Note: the PDK is modified. The flow below ran on ASAP7 with modified .lib files, in which the cells' delays, pin capacitances and power were randomly rescaled. The results are therefore not those of the original ASAP7. The other PDK files (.lef, .gds, wire RC) are unchanged.

### config.mk
export PLATFORM = asap7
export DESIGN_NAME = sudoku_draw_cell
export DESIGN_NICKNAME = d
export VERILOG_FILES = /design/src/rtl/sudoku_draw_cell_pkg.sv /design/src/rtl/sudoku_draw_cell_digit_font_rom.sv /design/src/rtl/sudoku_draw_cell.sv
export SDC_FILE = /design/constraint.sdc
export NUM_CORES = 1
export LEC_CHECK = 0
export BUFFER_PORTS_ARGS = -buffer_cell BUFx3_ASAP7_75t_R
export CAP_MARGIN = 40
export CORE_ASPECT_RATIO = 1.4
export CORE_MARGIN = 2
export CORE_UTILIZATION = 40
export CORNER = TC
export CTS_BUF_LIST = BUFx8_ASAP7_75t_R
export CTS_CLUSTER_SIZE = 12
export DETAILED_ROUTE_END_ITERATION = 6
export PLACE_DENSITY = 0.66
export SETUP_SLACK_MARGIN = 10.0
export SYNTH_ARGS = -nofsm -noshare
export SYNTH_HDL_FRONTEND = slang
export SYNTH_HIERARCHICAL = 1
export SYNTH_MINIMUM_KEEP_SIZE = 0
export SYNTH_SLANG_ARGS = --single-unit
export TC_NLDM_LIB_FILES = /design/modified/asap7sc7p5t_AO_RVT_TT_nldm_211120.lib /design/modified/asap7sc7p5t_INVBUF_RVT_TT_nldm_220122.lib /design/modified/asap7sc7p5t_OA_RVT_TT_nldm_211120.lib /design/modified/asap7sc7p5t_SIMPLE_RVT_TT_nldm_211120.lib /design/modified/asap7sc7p5t_SEQ_RVT_TT_nldm_220123.lib
export TNS_END_PERCENT = 10
### constraint.sdc
# times in ps, capacitances in fF
create_clock -name clk -period 680 [get_ports clk]
set_input_delay 68 -clock clk [delete_from_list [all_inputs] [get_ports clk]]
set_output_delay 68 -clock clk [all_outputs]
set_load 2 [all_outputs]
### src/rtl/sudoku_draw_cell_pkg.sv
// screen: shared screen geometry, pixel position type, colour codes and draw FSM states
package screen;
  typedef struct packed {
    logic [9:0] x;
    logic [8:0] y;
  } position;
  typedef enum logic [1:0] {IDLE, DRAW, DONE} state_t;
  localparam logic [2:0] COLOR_BG = 3'd0;
  localparam logic [2:0] COLOR_DIGIT = 3'd1;
  localparam logic [2:0] COLOR_BORDER = 3'd2;
  localparam int SCREEN_W = 640;
  localparam int SCREEN_H = 480;
  localparam int CELL_SIZE = 48;
  localparam int GRID_X0 = 104;
  localparam int GRID_Y0 = 24;
  localparam logic [5:0] LAST = 6'(CELL_SIZE - 1);
endpackage

### src/rtl/sudoku_draw_cell_digit_font_rom.sv
// digit_font_rom: 8x8 glyphs for digits 1..9, top row in the high byte, bit 0 is the leftmost column
module digit_font_rom (
  input  logic [3:0] digit,
  input  logic [2:0] glyph_row,
  output logic [7:0] row_bits
);
  logic [63:0] glyph;
  always_comb begin
    case (digit)
      4'd1: glyph = 64'h0C0E0C0C0C0C3F00;
      4'd2: glyph = 64'h1E33301C06333F00;
      4'd3: glyph = 64'h1E33301C30331E00;
      4'd4: glyph = 64'h383C36337F307800;
      4'd5: glyph = 64'h3F031F3030331E00;
      4'd6: glyph = 64'h1C06031F33331E00;
      4'd7: glyph = 64'h3F3330180C0C0C00;
      4'd8: glyph = 64'h1E33331E33331E00;
      4'd9: glyph = 64'h1E33333E30180E00;
      default: glyph = '0;
    endcase
    row_bits = glyph[{~glyph_row, 3'b000} +: 8];
  end
endmodule

### src/rtl/sudoku_draw_cell.sv
// sudoku_draw_cell: rasterises one board cell (border plus 4x-scaled digit glyph), one pixel per clock
module sudoku_draw_cell import screen::*; (
  input  logic       clk,
  input  logic       reset,
  input  logic       start_write,
  input  logic [3:0] cell_row,
  input  logic [3:0] cell_col,
  input  logic [3:0] cell_data,
  output logic       working,
  output position    absolute_position,
  output logic [2:0] color_code
);
  state_t state, state_n;
  logic [5:0] px, py;
  logic [3:0] row, col, data;
  logic [7:0] row_bits;
  logic [2:0] glyph_col, colour;
  logic [9:0] nx;
  logic [8:0] ny;
  logic accept, last, border, window;
  digit_font_rom rom (.digit(data), .glyph_row(py[4:2] - 3'd2), .row_bits(row_bits));
  always_comb begin
    accept = start_write && cell_row <= 4'd8 && cell_col <= 4'd8;
    last = px == LAST && py == LAST;
    state_n = state == IDLE ? (accept ? DRAW : IDLE) :
              state == DRAW ? (last ? DONE : DRAW) :
              (start_write ? DONE : IDLE);
  end
  always_ff @(posedge clk) state <= reset ? IDLE : state_n;
  // 48*n computed as (n<<5)+(n<<4); glyph offsets use mod-8 arithmetic on px/py>>2
  always_comb begin
    nx = 10'(GRID_X0) + {1'b0, col, 5'b0} + {2'b0, col, 4'b0} + {4'b0, px};
    ny = 9'(GRID_Y0) + {row, 5'b0} + {1'b0, row, 4'b0} + {3'b0, py};
    border = px == 6'd0 || py == 6'd0 || px == LAST || py == LAST;
    window = px >= 6'd8 && px <= 6'd39 && py >= 6'd8 && py <= 6'd39;
    glyph_col = px[4:2] - 3'd2;
    colour = border ? COLOR_BORDER : (window && row_bits[glyph_col]) ? COLOR_DIGIT : COLOR_BG;
  end
  always_ff @(posedge clk) begin
    if (reset) begin
      working <= 1'b0;
      absolute_position <= '0;
      color_code <= COLOR_BG;
      px <= '0;
      py <= '0;
      row <= '0;
      col <= '0;
      data <= '0;
    end else begin
      working <= state == DRAW;
      if (state == IDLE && accept) begin
        row <= cell_row;
        col <= cell_col;
        data <= cell_data;
        px <= '0;
        py <= '0;
      end
      if (state == DRAW) begin
        absolute_position <= '{x: nx, y: ny};
        color_code <= colour;
        px <= px == LAST ? 6'd0 : px + 6'd1;
        py <= px == LAST ? py + 6'd1 : py;
      end
    end
  end
endmodule

### asap7_excerpts/config.mk
# From asap7/config.mk (excerpt)
# A value set with ?= is a default, which the design's own settings replace.
export DONT_USE_CELLS          = *x1p*_ASAP7* *xp*_ASAP7*
export DONT_USE_CELLS          += SDF* ICG*
export MIN_ROUTING_LAYER       ?= M2
export MIN_CLK_ROUTING_LAYER   ?= M4
export MAX_ROUTING_LAYER       ?= M7
### asap7_excerpts/tech.lef
# From asap7/lef/asap7_tech_1x_201209.lef (excerpt)
LAYER M2
  TYPE ROUTING ;
  DIRECTION HORIZONTAL ;
  WIDTH 0.018 ;
  PITCH 0.045 0.036 ;
END M2
LAYER M3
  TYPE ROUTING ;
  DIRECTION VERTICAL ;
  PITCH 0.036 ;
  WIDTH 0.018 ;
END M3
LAYER M4
  TYPE ROUTING ;
  DIRECTION HORIZONTAL ;
  PITCH 0.048 ;
  WIDTH 0.024 ;
END M4
LAYER M5
  TYPE ROUTING ;
  DIRECTION VERTICAL ;
  PITCH 0.048 ;
  WIDTH 0.024 ;
END M5
LAYER M6
  TYPE ROUTING ;
  DIRECTION HORIZONTAL ;
  PITCH 0.064 ;
  WIDTH 0.032 ;
END M6
LAYER M7
  TYPE ROUTING ;
  DIRECTION VERTICAL ;
  PITCH 0.064 ;
  WIDTH 0.032 ;
  TYPE ROUTING ;
  DIRECTION VERTICAL ;
END M7
# From asap7/lef/asap7sc7p5t_28_R_1x_220121a.lef (excerpt)
SITE asap7sc7p5t
  CLASS CORE ;
  SIZE 0.054 BY 0.270 ;
END asap7sc7p5t
### asap7_excerpts/setRC.tcl
# From asap7/setRC.tcl (excerpt)
# Resistance in kohm and capacitance in fF, per um of wire. Final timing uses extracted values instead.
set_layer_rc -layer M2 -resistance 4.62311E-02 -capacitance 1.84542E-01
set_layer_rc -layer M3 -resistance 3.63251E-02 -capacitance 1.53955E-01
set_layer_rc -layer M4 -resistance 2.03083E-02 -capacitance 1.89434E-01
set_layer_rc -layer M5 -resistance 1.93005E-02 -capacitance 1.71593E-01
set_layer_rc -layer M6 -resistance 1.18619E-02 -capacitance 1.76146E-01
set_layer_rc -layer M7 -resistance 1.25311E-02 -capacitance 1.47030E-01
set_wire_rc -signal -resistance 3.23151E-02 -capacitance 1.73323E-01
set_wire_rc -clock -resistance 5.13971E-02 -capacitance 1.44549E-01
### asap7_excerpts/modified/cells.lib
/* modified .lib: these are not the original PDK's values */
/* Excerpt of the modified library that the flow read. It holds, for a selection of cell families,
   the type with the most total area after synthesis of the first run. Some cells of the worst setup
   path after layout of the first run are included. Delay tables are given for some arcs of that
   path, cut to the rows and columns near its slews and loads. Of an arc's conditions, only those
   that set its delay on the path are kept. Further tables are examples, with their first few index
   points only. Units and nominal conditions, the same in each file, are given once. Other cells,
   attributes and tables are omitted. */
/* /design/modified/asap7sc7p5t_AO_RVT_TT_nldm_211120.lib (modified) */
library (asap7sc7p5t_AO_RVT_TT_nldm_211120) {
  delay_model : table_lookup;
  capacitive_load_unit (1,ff);
  leakage_power_unit : "1pW";
  time_unit : "1ps";
  voltage_unit : "1V";
  nom_voltage : 0.7;
  lu_table_template (delay_template_7x7_x1) {
    variable_1 : input_net_transition;
    variable_2 : total_output_net_capacitance;
  }
  power_lut_template (power_template_7x7_x1) {
    variable_1 : input_transition_time;
    variable_2 : total_output_net_capacitance;
  }
  cell (AO21x1_ASAP7_75t_R) {
    area : 0.08748;
    leakage_power () {
      value : 46.1065;
    }
    pin (Y) {
      direction : output;
      function : "(A1 * A2) + (B)";
      timing () {
        related_pin : "A1";
        timing_sense : positive_unate;
        timing_type : combinational;
        cell_rise (delay_template_7x7_x1) {
          index_1 ("5, 10, 20");
          index_2 ("0.72, 1.44");
          values ( \
            "25.0745, 29.9959", \
            "26.7406, 31.6597", \
            "29.801, 34.7253" \
          );
        }
      }
      internal_power () {
        related_pin : "B";
        when : "(!A1 * !A2)";
        rise_power (power_template_7x7_x1) {
          index_1 ("5, 10, 20");
          index_2 ("0.72, 1.44");
          values ( \
            "0.0596325, 0.0620243", \
            "0.0571781, 0.0594348", \
            "0.0547732, 0.0566752" \
          );
        }
      }
    }
    pin (A1) {
      direction : input;
      capacitance : 0.733953;
      rise_capacitance : 0.733953;
      fall_capacitance : 0.722672;
    }
    pin (A2) {
      direction : input;
      capacitance : 0.752426;
      rise_capacitance : 0.752426;
      fall_capacitance : 0.751885;
    }
    pin (B) {
      direction : input;
      capacitance : 0.753373;
      rise_capacitance : 0.745153;
      fall_capacitance : 0.753373;
    }
  }
}
/* /design/modified/asap7sc7p5t_INVBUF_RVT_TT_nldm_220122.lib (modified) */
library (asap7sc7p5t_INVBUF_RVT_TT_nldm_211120) {
  lu_table_template (delay_template_7x7_x1) {
    variable_1 : input_net_transition;
    variable_2 : total_output_net_capacitance;
  }
  cell (BUFx2_ASAP7_75t_R) {
    area : 0.0729;
    leakage_power () {
      value : 91.4054;
    }
    pin (Y) {
      direction : output;
      function : "A";
      timing () {
        related_pin : "A";
        timing_sense : positive_unate;
        timing_type : combinational;
        cell_rise (delay_template_7x7_x1) {
          index_1 ("5, 10");
          index_2 ("1.44, 2.88");
          values ( \
            "19.1958, 22.9541", \
            "21.2108, 24.8901" \
          );
        }
      }
    }
    pin (A) {
      direction : input;
      capacitance : 0.566336;
      rise_capacitance : 0.566336;
      fall_capacitance : 0.566284;
    }
  }
  cell (INVx1_ASAP7_75t_R) {
    area : 0.04374;
    leakage_power () {
      value : 20.9751;
    }
    pin (Y) {
      direction : output;
      function : "!A";
      timing () {
        related_pin : "A";
        timing_sense : negative_unate;
        timing_type : combinational;
        cell_fall (delay_template_7x7_x1) {
          index_1 ("40, 80, 160, 320");
          index_2 ("0.72, 1.44, 2.88, 5.76");
          values ( \
            "18.7093, 25.1299, 34.6623, 49.4191", \
            "24.4741, 33.4422, 46.8072, 66.4709", \
            "31.7511, 44.0468, 62.5554, 89.8569", \
            "40.3364, 57.1034, 82.605, 120.313" \
          );
        }
      }
    }
    pin (A) {
      direction : input;
      capacitance : 0.663323;
      rise_capacitance : 0.663323;
      fall_capacitance : 0.663022;
    }
  }
}
/* /design/modified/asap7sc7p5t_OA_RVT_TT_nldm_211120.lib (modified) */
library (asap7sc7p5t_OA_RVT_TT_nldm_211120) {
  lu_table_template (delay_template_7x7_x1) {
    variable_1 : input_net_transition;
    variable_2 : total_output_net_capacitance;
  }
  power_lut_template (power_template_7x7_x1) {
    variable_1 : input_transition_time;
    variable_2 : total_output_net_capacitance;
  }
  cell (OA211x2_ASAP7_75t_R) {
    area : 0.11664;
    leakage_power () {
      value : 102.99;
    }
    pin (Y) {
      direction : output;
      function : "(A1 * B * C) + (A2 * B * C)";
      timing () {
        related_pin : "A2";
        timing_sense : positive_unate;
        timing_type : combinational;
        cell_rise (delay_template_7x7_x1) {
          index_1 ("10, 20");
          index_2 ("1.44, 2.88");
          values ( \
            "29.638, 34.1895", \
            "32.9897, 37.5755" \
          );
        }
      }
      internal_power () {
        related_pin : "C";
        when : "(!A1 * A2 * B)";
        rise_power (power_template_7x7_x1) {
          index_1 ("5, 10");
          index_2 ("1.44, 2.88, 5.76");
          values ( \
            "0.12954, 0.133795, 0.139232", \
            "0.128183, 0.132534, 0.138344" \
          );
        }
      }
    }
    pin (A1) {
      direction : input;
      capacitance : 0.658924;
      rise_capacitance : 0.652216;
      fall_capacitance : 0.658924;
    }
    pin (A2) {
      direction : input;
      capacitance : 0.697826;
      rise_capacitance : 0.697479;
      fall_capacitance : 0.697826;
    }
    pin (B) {
      direction : input;
      capacitance : 0.531646;
      rise_capacitance : 0.531646;
      fall_capacitance : 0.523191;
    }
    pin (C) {
      direction : input;
      capacitance : 0.546013;
      rise_capacitance : 0.546013;
      fall_capacitance : 0.534406;
    }
  }
}
/* /design/modified/asap7sc7p5t_SIMPLE_RVT_TT_nldm_211120.lib (modified) */
library (asap7sc7p5t_SIMPLE_RVT_TT_nldm_211120) {
  lu_table_template (delay_template_7x7_x1) {
    variable_1 : input_net_transition;
    variable_2 : total_output_net_capacitance;
  }
  cell (AND3x1_ASAP7_75t_R) {
    area : 0.08748;
    leakage_power () {
      value : 83.6308;
    }
    pin (Y) {
      direction : output;
      function : "(A * B * C)";
      timing () {
        related_pin : "A";
        timing_sense : positive_unate;
        timing_type : combinational;
        cell_rise (delay_template_7x7_x1) {
          index_1 ("5, 10");
          index_2 ("0.72, 1.44, 2.88");
          values ( \
            "25.6267, 30.0522, 37.6204", \
            "27.1428, 31.6236, 39.1049" \
          );
        }
      }
    }
    pin (A) {
      direction : input;
      capacitance : 0.695911;
      rise_capacitance : 0.69514;
      fall_capacitance : 0.695911;
    }
    pin (B) {
      direction : input;
      capacitance : 0.652558;
      rise_capacitance : 0.652558;
      fall_capacitance : 0.638499;
    }
    pin (C) {
      direction : input;
      capacitance : 0.651702;
      rise_capacitance : 0.651702;
      fall_capacitance : 0.636347;
    }
  }
  cell (FAx1_ASAP7_75t_R) {
    area : 0.20412;
    leakage_power () {
      value : 82.7537;
    }
    pin (CON) {
      direction : output;
      function : "(!A * !B) + (!A * !CI) + (!B * !CI)";
      timing () {
        related_pin : "A";
        timing_sense : negative_unate;
        timing_type : combinational;
        when : "(B * !CI)";
        cell_rise (delay_template_7x7_x1) {
          index_1 ("40, 80");
          index_2 ("0.72, 1.44");
          values ( \
            "42.2172, 50.8825", \
            "53.0311, 63.551" \
          );
        }
      }
    }
    pin (SN) {
      direction : output;
      function : "(A * B * !CI) + (A * !B * CI) + (!A * B * CI) + (!A * !B * !CI)";
    }
    pin (A) {
      direction : input;
      capacitance : 2.59428;
      rise_capacitance : 2.58907;
      fall_capacitance : 2.59428;
    }
    pin (B) {
      direction : input;
      capacitance : 2.83533;
      rise_capacitance : 2.83412;
      fall_capacitance : 2.83533;
    }
    pin (CI) {
      direction : input;
      capacitance : 2.12213;
      rise_capacitance : 2.11907;
      fall_capacitance : 2.12213;
    }
  }
  cell (NAND2x1_ASAP7_75t_R) {
    area : 0.08748;
    leakage_power () {
      value : 44.7054;
    }
    pin (Y) {
      direction : output;
      function : "(!A) + (!B)";
      timing () {
        related_pin : "A";
        timing_sense : negative_unate;
        timing_type : combinational;
        cell_rise (delay_template_7x7_x1) {
          index_1 ("5, 10");
          index_2 ("0.72, 1.44, 2.88");
          values ( \
            "10.896, 14.0084, 20.0789", \
            "12.6971, 15.9117, 21.962" \
          );
        }
      }
    }
    pin (A) {
      direction : input;
      capacitance : 1.38626;
      rise_capacitance : 1.38626;
      fall_capacitance : 1.33556;
    }
    pin (B) {
      direction : input;
      capacitance : 1.38646;
      rise_capacitance : 1.38438;
      fall_capacitance : 1.38646;
    }
  }
  cell (NOR2x1_ASAP7_75t_R) {
    area : 0.08748;
    leakage_power () {
      value : 35.287;
    }
    pin (Y) {
      direction : output;
      function : "(!A * !B)";
      timing () {
        related_pin : "A";
        timing_sense : negative_unate;
        timing_type : combinational;
        cell_rise (delay_template_7x7_x1) {
          index_1 ("5, 10, 20");
          index_2 ("0.72, 1.44");
          values ( \
            "15.7635, 20.5287", \
            "18.3173, 23.1201", \
            "22.372, 27.7164" \
          );
        }
      }
    }
    pin (A) {
      direction : input;
      capacitance : 1.26171;
      rise_capacitance : 1.21432;
      fall_capacitance : 1.26171;
    }
    pin (B) {
      direction : input;
      capacitance : 1.28165;
      rise_capacitance : 1.28165;
      fall_capacitance : 1.27853;
    }
  }
  cell (OR3x1_ASAP7_75t_R) {
    area : 0.08748;
    leakage_power () {
      value : 64.2112;
    }
    pin (Y) {
      direction : output;
      function : "(A) + (B) + (C)";
      timing () {
        related_pin : "A";
        timing_sense : positive_unate;
        timing_type : combinational;
        cell_rise (delay_template_7x7_x1) {
          index_1 ("5, 10");
          index_2 ("0.72, 1.44");
          values ( \
            "16.7639, 20.6199", \
            "18.8753, 22.724" \
          );
        }
      }
    }
    pin (A) {
      direction : input;
      capacitance : 0.703896;
      rise_capacitance : 0.703896;
      fall_capacitance : 0.7014;
    }
    pin (B) {
      direction : input;
      capacitance : 0.658144;
      rise_capacitance : 0.644674;
      fall_capacitance : 0.658144;
    }
    pin (C) {
      direction : input;
      capacitance : 0.658484;
      rise_capacitance : 0.643758;
      fall_capacitance : 0.658484;
    }
  }
  cell (TIELOx1_ASAP7_75t_R) {
    area : 0.04374;
    leakage_power () {
      value : 0.877463;
    }
    pin (L) {
      direction : output;
      function : "0";
    }
  }
  cell (XNOR2x2_ASAP7_75t_R) {
    area : 0.16038;
    leakage_power () {
      value : 160.845;
    }
    pin (Y) {
      direction : output;
      function : "(A * B) + (!A * !B)";
      timing () {
        related_pin : "B";
        timing_sense : negative_unate;
        timing_type : combinational;
        when : "!A";
        cell_rise (delay_template_7x7_x1) {
          index_1 ("20, 40");
          index_2 ("1.44, 2.88, 5.76");
          values ( \
            "59.2272, 65.2096, 76.0864", \
            "68.1809, 74.1579, 85.0302" \
          );
        }
        cell_fall (delay_template_7x7_x1) {
          index_1 ("40, 80, 160");
          index_2 ("1.44, 2.88, 5.76");
          values ( \
            "76.3129, 82.9013, 93.6416", \
            "86.5019, 93.0427, 103.75", \
            "100.819, 107.384, 118.128" \
          );
        }
      }
    }
    pin (A) {
      direction : input;
      capacitance : 0.953202;
      rise_capacitance : 0.949025;
      fall_capacitance : 0.953202;
    }
    pin (B) {
      direction : input;
      capacitance : 0.921541;
      rise_capacitance : 0.921541;
      fall_capacitance : 0.819055;
    }
  }
}
/* /design/modified/asap7sc7p5t_SEQ_RVT_TT_nldm_220123.lib (modified) */
library (asap7sc7p5t_SEQ_RVT_TT_nldm_220123) {
  lu_table_template (delay_template_7x7) {
    variable_1 : input_net_transition;
    variable_2 : total_output_net_capacitance;
  }
  power_lut_template (passive_power_template_7x1) {
    variable_1 : input_transition_time;
  }
  cell (DFFHQNx1_ASAP7_75t_R) {
    area : 0.2916;
    leakage_power () {
      value : 160.816;
    }
    pin (QN) {
      direction : output;
      function : "IQN";
      timing () {
        related_pin : "CLK";
        timing_sense : non_unate;
        timing_type : rising_edge;
        cell_rise (delay_template_7x7) {
          index_1 ("20, 40");
          index_2 ("5.76, 11.52");
          values ( \
            "99.0517, 129.068", \
            "105.915, 135.948" \
          );
        }
      }
    }
    pin (CLK) {
      direction : input;
      capacitance : 0.52221;
      rise_capacitance : 0.521914;
      fall_capacitance : 0.52221;
      internal_power () {
        when : "(!D * !QN)";
        fall_power (passive_power_template_7x1) {
          index_1 ("5, 10, 20");
          values ( \
            "0.550884, 0.547589, 0.541926" \
          );
        }
      }
    }
    pin (D) {
      direction : input;
      capacitance : 0.614704;
      rise_capacitance : 0.614704;
      fall_capacitance : 0.611277;
    }
    ff (IQN,IQNN) {
      clocked_on : "CLK";
      next_state : "!D";
    }
  }
}
(results with the modified .lib)
# The excerpt's cells in the synthesized netlist of the first run
# synth_cell_usage
cell_type,n,area_um2
DFFHQNx1,48,13.997
AO21x1,54,4.724
OA211x2,31,3.616
INVx1,58,2.537
AND3x1,24,2.100
OR3x1,23,2.012
XNOR2x2,11,1.764
BUFx2,24,1.750
NAND2x1,19,1.662
NOR2x1,13,1.137
FAx1,4,0.816
TIELOx1,2,0.087
other types (36),164,19.260
all cells,475,55.462

# Slew, load and delay along the final worst setup path of the first run
# Extracted parasitics: loads include the wires, and delays are computed at the effective capacitance, not at the whole load.
# layout_launch
kind,register to register
launch_clk_at_ps,55.8
# layout_path_arcs
cell_type,arc,edges,wire_delay_in_ps,in_slew_ps,load_cap_fF,cell_delay_ps,t_out_ps
DFFHQNx1,CLK to QN,rise to rise,0.0,20.3,7.12,106.0,161.8
FAx1,CI to CON,rise to fall,0.5,94.3,2.75,75.0,237.4
FAx1,CON to SN,fall to rise,0.0,90.1,0.81,44.8,282.2
INVx1,A to Y,rise to fall,0.1,73.4,2.27,39.4,321.6
FAx1,CI to CON,fall to rise,0.2,45.9,3.10,73.5,395.2
INVx1,A to Y,rise to fall,0.3,109.5,3.61,58.2,453.7
FAx1,A to CON,fall to rise,0.2,69.8,1.22,57.2,511.1
XNOR2x2,B to Y,rise to fall,0.1,76.5,0.98,83.5,594.8
XNOR2x2,B to Y,fall to rise,0.1,20.6,0.76,56.7,651.6
OA211x2,A2 to Y,rise to rise,0.1,17.8,0.68,29.8,681.4
# layout_path_end
t_arrival_ps,681.5
t_required_ps,721.8
slack_ps,40.3

(results with the modified .lib)
==> impl_metrics.env, run 1 <==
export IMPL_outcome="completed"
export IMPL_synth_cell_type_count=48
export IMPL_clkLatencyLatePin_ps=57
export IMPL_cts_tree="done"
export IMPL_crit_reg2reg_capture="absolute_position[7]"
export IMPL_cts_buffers=5
export IMPL_maxCapViolCount=0
export IMPL_min_to="col[3]"
export IMPL_cts_setup_buffers=0
export IMPL_viasPerCell=6.99
export IMPL_period_share_pct=94.1
export IMPL_clk_pin_slew_worst_paths_ps=20
export IMPL_finalSetupTns_ps=0
export IMPL_reg2reg_depth=8
export IMPL_peakVddDrop_mv=0.980
export IMPL_clkSinkCount=48
export IMPL_dpl_instance_area_um2=58.6
export IMPL_fin_cells=592
export IMPL_finalHoldViolCount=0
export IMPL_synth_seq_cells=48
export IMPL_critPathCaptureType="register"
export IMPL_area_growth_pct=7.68
export IMPL_final_core_util_pct=43.9
export IMPL_critPathMaxFanout=6
export IMPL_r2r_start="row[1]"
export IMPL_synth_ff_type="DFFHQNx1"
export IMPL_slew_headroom_pct=45.7
export IMPL_crit_type="register to register"
export IMPL_drt_iter0_markers=102
export IMPL_dp_hpwl_um=905
export IMPL_dieWidth_um=14.0
export IMPL_dp_cells=584
export IMPL_yosysSeqAreaShare_pct=25.2
export IMPL_io_buffers=36
export IMPL_netlist_area_um2=55.5
export IMPL_whs_path_depth=2
export IMPL_design_core_area_um2=136
export IMPL_hold_start="cell_col[3]"
export IMPL_diodes=0
export IMPL_drc=0
export IMPL_drtAntennaViolNets=0
export IMPL_final_cell_area_um2=59.7
export IMPL_period_needed_ps=640
export IMPL_drive_above_1_share_pct=38.2
export IMPL_io_pins=38
export IMPL_whs_ps=45.6
export IMPL_vias=4139
export IMPL_path_cells="FAx1 -> INVx1 -> FAx1 -> INVx1 -> FAx1 -> XNOR2x2 -> XNOR2x2 -> OA211x2"
export IMPL_die_area_um2=250
export IMPL_grt_pass1_vias=3999
export IMPL_rsz0062_at_grt="false"
export IMPL_p_leak_nw=36.9
export IMPL_crit_top_cell="FAx1"
export IMPL_track_usage_pct=5.69
export IMPL_cts_max_level=2
export IMPL_cts_root_buf="BUFx8"
export IMPL_grt_pass1_wl_mm=1.92
export IMPL_crit_family="adder cells"
export IMPL_avgRoutedWirePerCell_um=2.00
export IMPL_setup_violations_final=0
export IMPL_worstMarginPinSlew_ps=174
export IMPL_cts_buffer_depth=2
export IMPL_cp_num_buf_inv=2
export IMPL_syn_avg_cell_area_um2=0.117
export IMPL_gp_congestion=0.562
export IMPL_max_freq_mhz=1560
export IMPL_powerDensity_nw_per_um2=3260
export IMPL_hold_buffers=0
export IMPL_start_kind="register"
export IMPL_arrival_ps=681
export IMPL_nets=508
export IMPL_wirelength_mm=1.19
export IMPL_hold_path_class="primary input to register"
export IMPL_async_flop_share_pct=0
export IMPL_rows=51
export IMPL_syn_instance_count=475
export IMPL_required_ps=722
export IMPL_initial_core_util_pct=40.8
export IMPL_yosys_warnings=33
export IMPL_finClkSkew_ps=2.95
export IMPL_drt_pass1_iter_count=6
export IMPL_die_h_um=17.9
export IMPL_ff2ff_setup_slack_ps=40
export IMPL_crit_slowest_cell="FAx1"
export IMPL_grt_max_degree=39
export IMPL_slew_violations=0
export IMPL_slowest_delay_ps=120
export IMPL_cts_resized=0
export IMPL_synthesis_nets=494
export IMPL_grt_remaining_overflow=0
worst max-delay path by stage:
stage | startpoint | endpoint | slack (ps) | depth (start not counted)
6_report | row[1] | absolute_position[7] | 40 | 8
5_1_grt | row[1] | absolute_position[7] | 24 | 8
4_1_cts | row[1] | absolute_position[7] | 42 | 8
3_5_place_dp | row[1] | absolute_position[7] | 40 | 8
3_3_place_gp | row[1] | absolute_position[7] | 61 | 8
2_1_floorplan | row[1] | absolute_position[7] | 74 | 8
sequential cells by signal, indices dropped and copies added, names as in the netlist:
register,cells
py,6
data,4
working,1
absolute_position,19
px,6
state,2
row,4
col,4
color_code,2
final cells by class:
| cell class | instances | area (um^2) |
|---|---|---|
| repair buffers | 50 | 4.49 |
| well taps | 102 | 2.97 |
| clock inverters | 2 | 0.117 |
| inverters | 64 | 2.93 |
| fillers | 726 | 76.4 |
| flip-flops and latches | 48 | 14.0 |
| tie cells | 2 | 0.0875 |
| clock buffers | 6 | 1.05 |
| multi-input cells | 318 | 34.1 |
placed cells by master, fill, tap and decap left out, types with 7 or more instances in the layout:
| cell type | synthesis | layout |
|---|---|---|
| BUFx3 | 4 | 48 |
| XNOR2x2 | 11 | 11 |
| AND2x2 | 23 | 23 |
| INVx2 | 4 | 7 |
| OAI21x1 | 8 | 8 |
| OA21x2 | 18 | 18 |
| OR3x1 | 23 | 23 |
| OR4x1 | 11 | 11 |
| OR2x2 | 17 | 17 |
| AND3x1 | 24 | 24 |
| AO21x1 | 54 | 54 |
| INVx1 | 58 | 57 |
| AOI21x1 | 11 | 11 |
| OA211x2 | 31 | 31 |
| NOR2x1 | 13 | 13 |
| NAND2x1 | 19 | 19 |
| DFFHQNx1 | 48 | 47 |
report_power, final:
| part | total [mW] | internal [mW] | switching, mW |
|---|---|---|---|
| logic | 0.0568 | 0.0210 | 0.0358 |
| clock network | 0.0474 | 0.0177 | 0.0298 |
| registers | 0.0907 | 0.0864 | 0.00424 |
per-stage QoR:
step,power [mW],setup slack [ps]
after detailed placement,0.151,39.7
after global placement,0.150,61.2
after global routing,0.201,24.1
after CTS,0.196,42.2
after floorplan,0.143,73.5
final,0.195,40.3
cell families after synthesis:
logic type	count (synthesis)	synth area share (%)
AND/OR/NAND/NOR	145	24.2
adder cells (fa/ha/maj)	5	1.71
AO/OA/AOI/OAI	149	29.9
other	2	0.158
flip-flops	48	25.2
XOR/XNOR	19	5.57
buffers and inverters	107	13.2
per-layer routing:
layer / GRT usage, % / vias up / wire (um)
M1: - / 1646 / -
M2: 10.5 / 2278 / 393
M3: 13.6 / 186 / 676
M4: 1.64 / 29 / 86
M5: 1.30 / 0 / 29
M6: 0 / 0 / 0
M7: 0 / - / 0
cell usage after synthesis (6+ instances only):
cell type | count | share of area (%)
OAI21x1 | 8 | 1.7
AOI21x1 | 11 | 2.3
AO21x1 | 54 | 8.5
BUFx4f | 8 | 1.7
AOI211x1 | 6 | 1.9
AND3x1 | 24 | 3.8
OA21x2 | 18 | 3.3
NAND2x1 | 19 | 3.0
NOR2x1 | 13 | 2.1
BUFx2 | 24 | 3.2
OR4x1 | 11 | 2.0
AND2x2 | 23 | 3.6
INVx1 | 58 | 4.6
DFFHQNx1 | 48 | 25
OR3x1 | 23 | 3.6
XNOR2x2 | 11 | 3.2
OA211x2 | 31 | 6.5
OR2x2 | 17 | 2.7
Note: power is estimated with default switching activity, not from simulation.
==> run 2: changes to the inputs <==
--- a/config.mk
+++ b/config.mk
@@ -16,4 +16,5 @@
 export DETAILED_ROUTE_END_ITERATION = 6
 export PLACE_DENSITY = 0.66
+export REMOVE_ABC_BUFFERS = 1
 export SETUP_SLACK_MARGIN = 10.0
 export SYNTH_ARGS = -nofsm -noshare
==> constraint.sdc (replaced) <==
# times in ps, capacitances in fF
create_clock -name clk -period 680 [get_ports clk]
set_input_delay 102 -clock clk [delete_from_list [all_inputs] [get_ports clk]]
set_output_delay 102 -clock clk [all_outputs]
set_load 2 [all_outputs]
(results with the modified .lib)
==> run 2 against run 1 <==
First-iteration DRC count increased by 67%; critical path type unchanged; count of clock-buffer cells in the layout decreased by 1; wire length down 2.0%; critical endpoint unchanged; setup slack gained 15 ps; die area is the same.
==> impl_metrics.env, run 2 (synthesis results as in run 1) <==
export IMPL_drtAntennaViolNets=0
export IMPL_maxCapViolCount=0
export IMPL_p_leak_nw=36.4
export IMPL_whs_path_depth=2
export IMPL_outcome="completed"
export IMPL_finClkSkew_ps=3.11
export IMPL_hold_buffers=0
export IMPL_die_h_um=17.9
export IMPL_slew_violations=0
export IMPL_whs_ps=78.8
export IMPL_viasPerCell=7.00
export IMPL_dp_hpwl_um=855
export IMPL_regMostFlops="absolute_position"
export IMPL_arrival_ps=670
export IMPL_dieWidth_um=14.0
export IMPL_cts_setup_buffers=0
export IMPL_cts_resized=0
export IMPL_cts_buffer_depth=2
export IMPL_avgRoutedWirePerCell_um=1.97
export IMPL_finalHoldViolCount=0
export IMPL_clk_pin_slew_worst_paths_ps=22
export IMPL_grt_remaining_overflow=0
export IMPL_drt_iter0_markers=170
export IMPL_track_usage_pct=5.56
export IMPL_critPathCaptureType="register"
export IMPL_wirelength_mm=1.16
export IMPL_fin_cells=589
export IMPL_cts_buffers=5
export IMPL_cts_max_level=2
export IMPL_crit_reg2reg_capture="absolute_position[7]"
export IMPL_grt_pass1_vias=3855
export IMPL_grt_max_degree=39
export IMPL_ff2ff_setup_slack_ps=55
export IMPL_hold_path_class="primary input to register"
export IMPL_initial_core_util_pct=40.8
export IMPL_powerDensity_nw_per_um2=3260
export IMPL_hold_start="cell_col[3]"
export IMPL_final_cell_mix="INVx1, AO21x1, DFFHQNx1"
export IMPL_critPathMaxFanout=6
export IMPL_nets=505
export IMPL_cts_root_buf="BUFx8"
export IMPL_top_regs="absolute_position x19, px x6, py x6"
export IMPL_slew_headroom_pct=45.1
export IMPL_final_common_cell="INVx1"
export IMPL_period_needed_ps=625
export IMPL_rsz0062_at_grt="false"
export IMPL_min_to="col[3]"
export IMPL_clkSinkCount=48
export IMPL_diodes=0
export IMPL_clkLatencyLatePin_ps=56
export IMPL_grt_pass1_wl_mm=1.87
export IMPL_largest_reg_flops=19
export IMPL_fillers=716
export IMPL_peakVddDrop_mv=1.37
export IMPL_period_share_pct=91.8
export IMPL_start_kind="register"
export IMPL_setup_violations_final=0
export IMPL_dp_cells=581
export IMPL_worstMarginPinSlew_ps=176
export IMPL_drt_pass1_iter_count=4
export IMPL_io_pins=38
export IMPL_max_freq_mhz=1600
export IMPL_required_ps=726
export IMPL_drc=0
export IMPL_reg2reg_depth=8
export IMPL_io_buffers=36
export IMPL_cts_tree="done"
export IMPL_design_core_area_um2=136
export IMPL_area_growth_pct=7.02
export IMPL_drive_above_1_share_pct=37.6
export IMPL_gp_congestion=0.578
export IMPL_r2r_start="row[1]"
export IMPL_final_core_util_pct=43.6
export IMPL_crit_type="register to register"
export IMPL_vias=4124
export IMPL_die_area_um2=250
export IMPL_rows=51
-- run 2: changes by cell type in the layout (fill, tap and decap cells not counted) --
| cell | before | now |
|---|---|---|
| INVx2 | 7 | 5 |
| BUFx3 | 48 | 45 |
| INVx3 | 2 | 4 |
| INVx1 | 57 | 58 |
| BUFx8 | 6 | 5 |
-- run 2: per-stage QoR --
step | instance area [um^2] | power, mW | setup WS (ps) | setup TNS [ps]
final | 59.4 | 0.194 | 55.5 | 0
after detailed placement | 58.3 | 0.150 | 50.2 | 0
after global routing | 59.4 | 0.200 | 28.6 | 0
after floorplan | 51.1 | 0.139 | -62.5 | -62.5
after global placement | 58.3 | 0.150 | 62.2 | 0
after CTS | 59.4 | 0.194 | 55.3 | 0
-- run 2: layer usage --
| metal | up-vias | wire [um] | global-route usage (%) | share of wire, % |
|---|---|---|---|---|
| M7 | - | 0 | 0.0454 | 0 |
| M6 | 0 | 0 | 0 | 0 |
| M5 | 0 | 41 | 1.78 | 3.5 |
| M4 | 39 | 82 | 1.20 | 7.1 |
| M3 | 220 | 619 | 12.2 | 53 |
| M2 | 2228 | 418 | 11.5 | 36 |
| M1 | 1637 | - | - | - |
-- run 2: final cells by class --
cell class                      count  area, um^2  area share, %
Clock buffer                        5       0.875           1.47
Clock inverter                      3       0.190          0.319
Inverter                           64        2.93           4.94
Multi-Input combinational cell    318        34.1           57.4
Sequential cell                    48        14.0           23.6
Tap cell                          102        2.97           5.01
Tie cell                            2      0.0875          0.147
Timing Repair Buffer               47        4.23           7.12
-- run 2: critical path, stage by stage (launching register included) --
cell	delay [ps]
DFFHQNx1	106
FAx1	117
INVx1	38
FAx1	70
INVx1	56
FAx1	55
XNOR2x2	83
XNOR2x2	56
OA211x2	30
-- run 2: how the worst max path moves through the flow --
stage | start | slack (ps) | end
6_report | row[1] | 55 | absolute_position[7]
5_1_grt | row[1] | 29 | absolute_position[7]
4_1_cts | row[1] | 55 | absolute_position[7]
3_5_place_dp | row[1] | 50 | absolute_position[7]
3_3_place_gp | row[1] | 62 | absolute_position[7]
2_1_floorplan | py[3] | -62 | color_code[0]
-- run 2: power by group --
group | leakage, nW | switching, mW | internal (mW)
Clock | 0.873 | 0.0312 | 0.0155
Sequential | 7.48 | 0.00420 | 0.0864
Combinational | 28.0 | 0.0353 | 0.0209
Total | 36.4 | 0.0708 | 0.123
==> run 3: changes to the inputs <==
- CELL_PAD_IN_SITES_DETAIL_PLACEMENT: unset -> 0
- CELL_PAD_IN_SITES_GLOBAL_PLACEMENT: unset -> 1
- PLACE_DENSITY: 0.66 -> 0.79
(results with the modified .lib)
==> run 3 against run 2 <==
Register-to-register slack is essentially flat; wire length up 3.5%; non-clock buffer count up 2; sequential share of layout area is 0.087 points lower; die area stayed put; sequential power about the same; combinational power is essentially flat; global-route usage up 0.17 points; critical path depth is the same; clock power increased by 6.9%; critical path type unchanged.
==> impl_metrics.env, run 3 (synthesis results as in run 1) <==
export IMPL_outcome="completed"
export IMPL_cts_setup_buffers=0
export IMPL_grt_remaining_overflow=0
export IMPL_hold_path_class="primary input to register"
export IMPL_drt_pass1_iter_count=4
export IMPL_cts_max_level=2
export IMPL_gp_congestion=0.573
export IMPL_top_regs="absolute_position x19, px x6, py x6"
export IMPL_nets=507
export IMPL_startpoint="row[1]"
export IMPL_period_share_pct=91.8
export IMPL_finalSetupTns_ps=0
export IMPL_start_kind="register"
export IMPL_setup_violations_final=0
export IMPL_grt_max_degree=39
export IMPL_peakVddDrop_mv=1.14
export IMPL_required_ps=726
export IMPL_die_area_um2=250
export IMPL_p_leak_nw=36.6
export IMPL_vias=4180
export IMPL_io_pins=38
export IMPL_clkSinkCount=48
export IMPL_grt_pass1_wl_mm=1.93
export IMPL_dieWidth_um=14.0
export IMPL_cts_buffer_depth=2
export IMPL_r2r_start="row[1]"
export IMPL_cts_resized=0
export IMPL_track_usage_pct=5.73
export IMPL_critPathCaptureType="register"
export IMPL_finClkSkew_ps=4.18
export IMPL_largest_reg_flops=19
export IMPL_maxCapViolCount=0
export IMPL_regMostFlops="absolute_position"
export IMPL_m3_usage_pct=13.2
export IMPL_rows=51
export IMPL_use_m2_pct=11.6
export IMPL_worstMarginPinSlew_ps=168
export IMPL_viasPerCell=7.07
export IMPL_slowest_delay_ps=120
export IMPL_grt_pass1_vias=4001
export IMPL_crit_family="adder cells"
export IMPL_cts_tree="done"
export IMPL_rsz0062_at_grt="false"
export IMPL_powerDensity_nw_per_um2=3310
export IMPL_path_cells="FAx1 -> INVx1 -> FAx1 -> INVx1 -> FAx1 -> XNOR2x2 -> XNOR2x2 -> OA211x2"
export IMPL_diodes=0
export IMPL_ff2ff_setup_slack_ps=56
export IMPL_top_usage_layer="M3"
export IMPL_critPathMaxFanout=6
export IMPL_io_buffers=36
export IMPL_area_growth_pct=7.41
export IMPL_crit_reg2reg_capture="absolute_position[7]"
export IMPL_slew_headroom_pct=47.5
export IMPL_dp_hpwl_um=901
export IMPL_drive_above_1_share_pct=38.0
export IMPL_gr_usage_m4_pct=0.614
export IMPL_crit_slowest_cell="FAx1"
export IMPL_avgRoutedWirePerCell_um=2.03
export IMPL_drc=0
export IMPL_endpoint="absolute_position[7]"
export IMPL_final_common_cell="INVx1"
export IMPL_crit_top_cell="FAx1"
export IMPL_drt_iter0_markers=87
export IMPL_max_freq_mhz=1600
export IMPL_slew_violations=0
export IMPL_die_h_um=17.9
export IMPL_initial_core_util_pct=40.8
export IMPL_cts_buffers=5
export IMPL_clk_pin_slew_worst_paths_ps=22
export IMPL_hold_buffers=0
export IMPL_cts_root_buf="BUFx8"
export IMPL_design_core_area_um2=136
export IMPL_cp_num_buf_inv=2
export IMPL_cp_num_cells=8
export IMPL_drtAntennaViolNets=0
export IMPL_arrival_ps=670
export IMPL_crit_type="register to register"
export IMPL_clkLatencyLatePin_ps=58
export IMPL_period_needed_ps=624
export IMPL_reg2reg_depth=8
export IMPL_finalHoldViolCount=0
export IMPL_whs_ps=80.7
export IMPL_final_cell_mix="INVx1, AO21x1, BUFx3"
export IMPL_wirelength_mm=1.20
[run 3: final cells by class]
type	count	area (um^2)
Inverter	64	2.93
Fill cell	728	76.5
Clock inverter	2	0.175
Clock buffer	6	1.05
Tie cell	2	0.0875
Multi-Input combinational cell	318	34.1
Tap cell	102	2.97
Timing Repair Buffer	49	4.29
Sequential cell	48	14.0
[run 3: worst reg2reg max path, delay by kind of cell (launching register included)]
kind | cells | stage delay [ps]
compound gates | 1 | 30
flops | 1 | 106
fa+ha+maj | 3 | 244
xor+xnor | 2 | 139
buf+inv | 2 | 95
[run 3: worst min path at each step]
stage / from / end / slack (ps) / depth (start not counted)
detailed placement: absolute_position[18] / absolute_position[18] / 85 / 1
CTS: cell_col[3] / col[3] / 80 / 2
floorplan: absolute_position[0] / absolute_position[0] / 81 / 1
global route: cell_col[3] / col[3] / 78 / 2
finish: cell_col[3] / col[3] / 81 / 2
global placement: absolute_position[18] / absolute_position[18] / 85 / 1
[run 3: per-stage QoR]
step / setup WS [ps] / util, % / std cells / power (mW) / area [um^2]
6_report: 55.7 / 43.8 / 591 / 0.197 / 59.6
5_1_grt: 31.9 / 43.8 / 591 / 0.204 / 59.6
4_1_cts: 53.1 / 43.8 / 591 / 0.198 / 59.6
3_5_place_dp: 47.4 / 42.9 / 583 / 0.151 / 58.3
3_3_place_gp: 62.7 / 42.9 / 583 / 0.150 / 58.3
2_1_floorplan: -62.5 / - / 432 / 0.139 / 51.1
[run 3: per-layer routing]
| metal | vias to the layer above | wire length (um) |
|---|---|---|
| M7 | - | 4 |
| M6 | 2 | 0 |
| M5 | 2 | 36 |
| M4 | 39 | 69 |
| M3 | 232 | 660 |
| M2 | 2262 | 431 |
| M1 | 1643 | - |
[run 3: power breakdown]
group          internal (mW)  leakage [nW]  switching [mW]
Clock                 0.0182          1.04          0.0317
Combinational         0.0210          28.1          0.0356
Sequential            0.0864          7.48         0.00425
Total                  0.126          36.6          0.0715
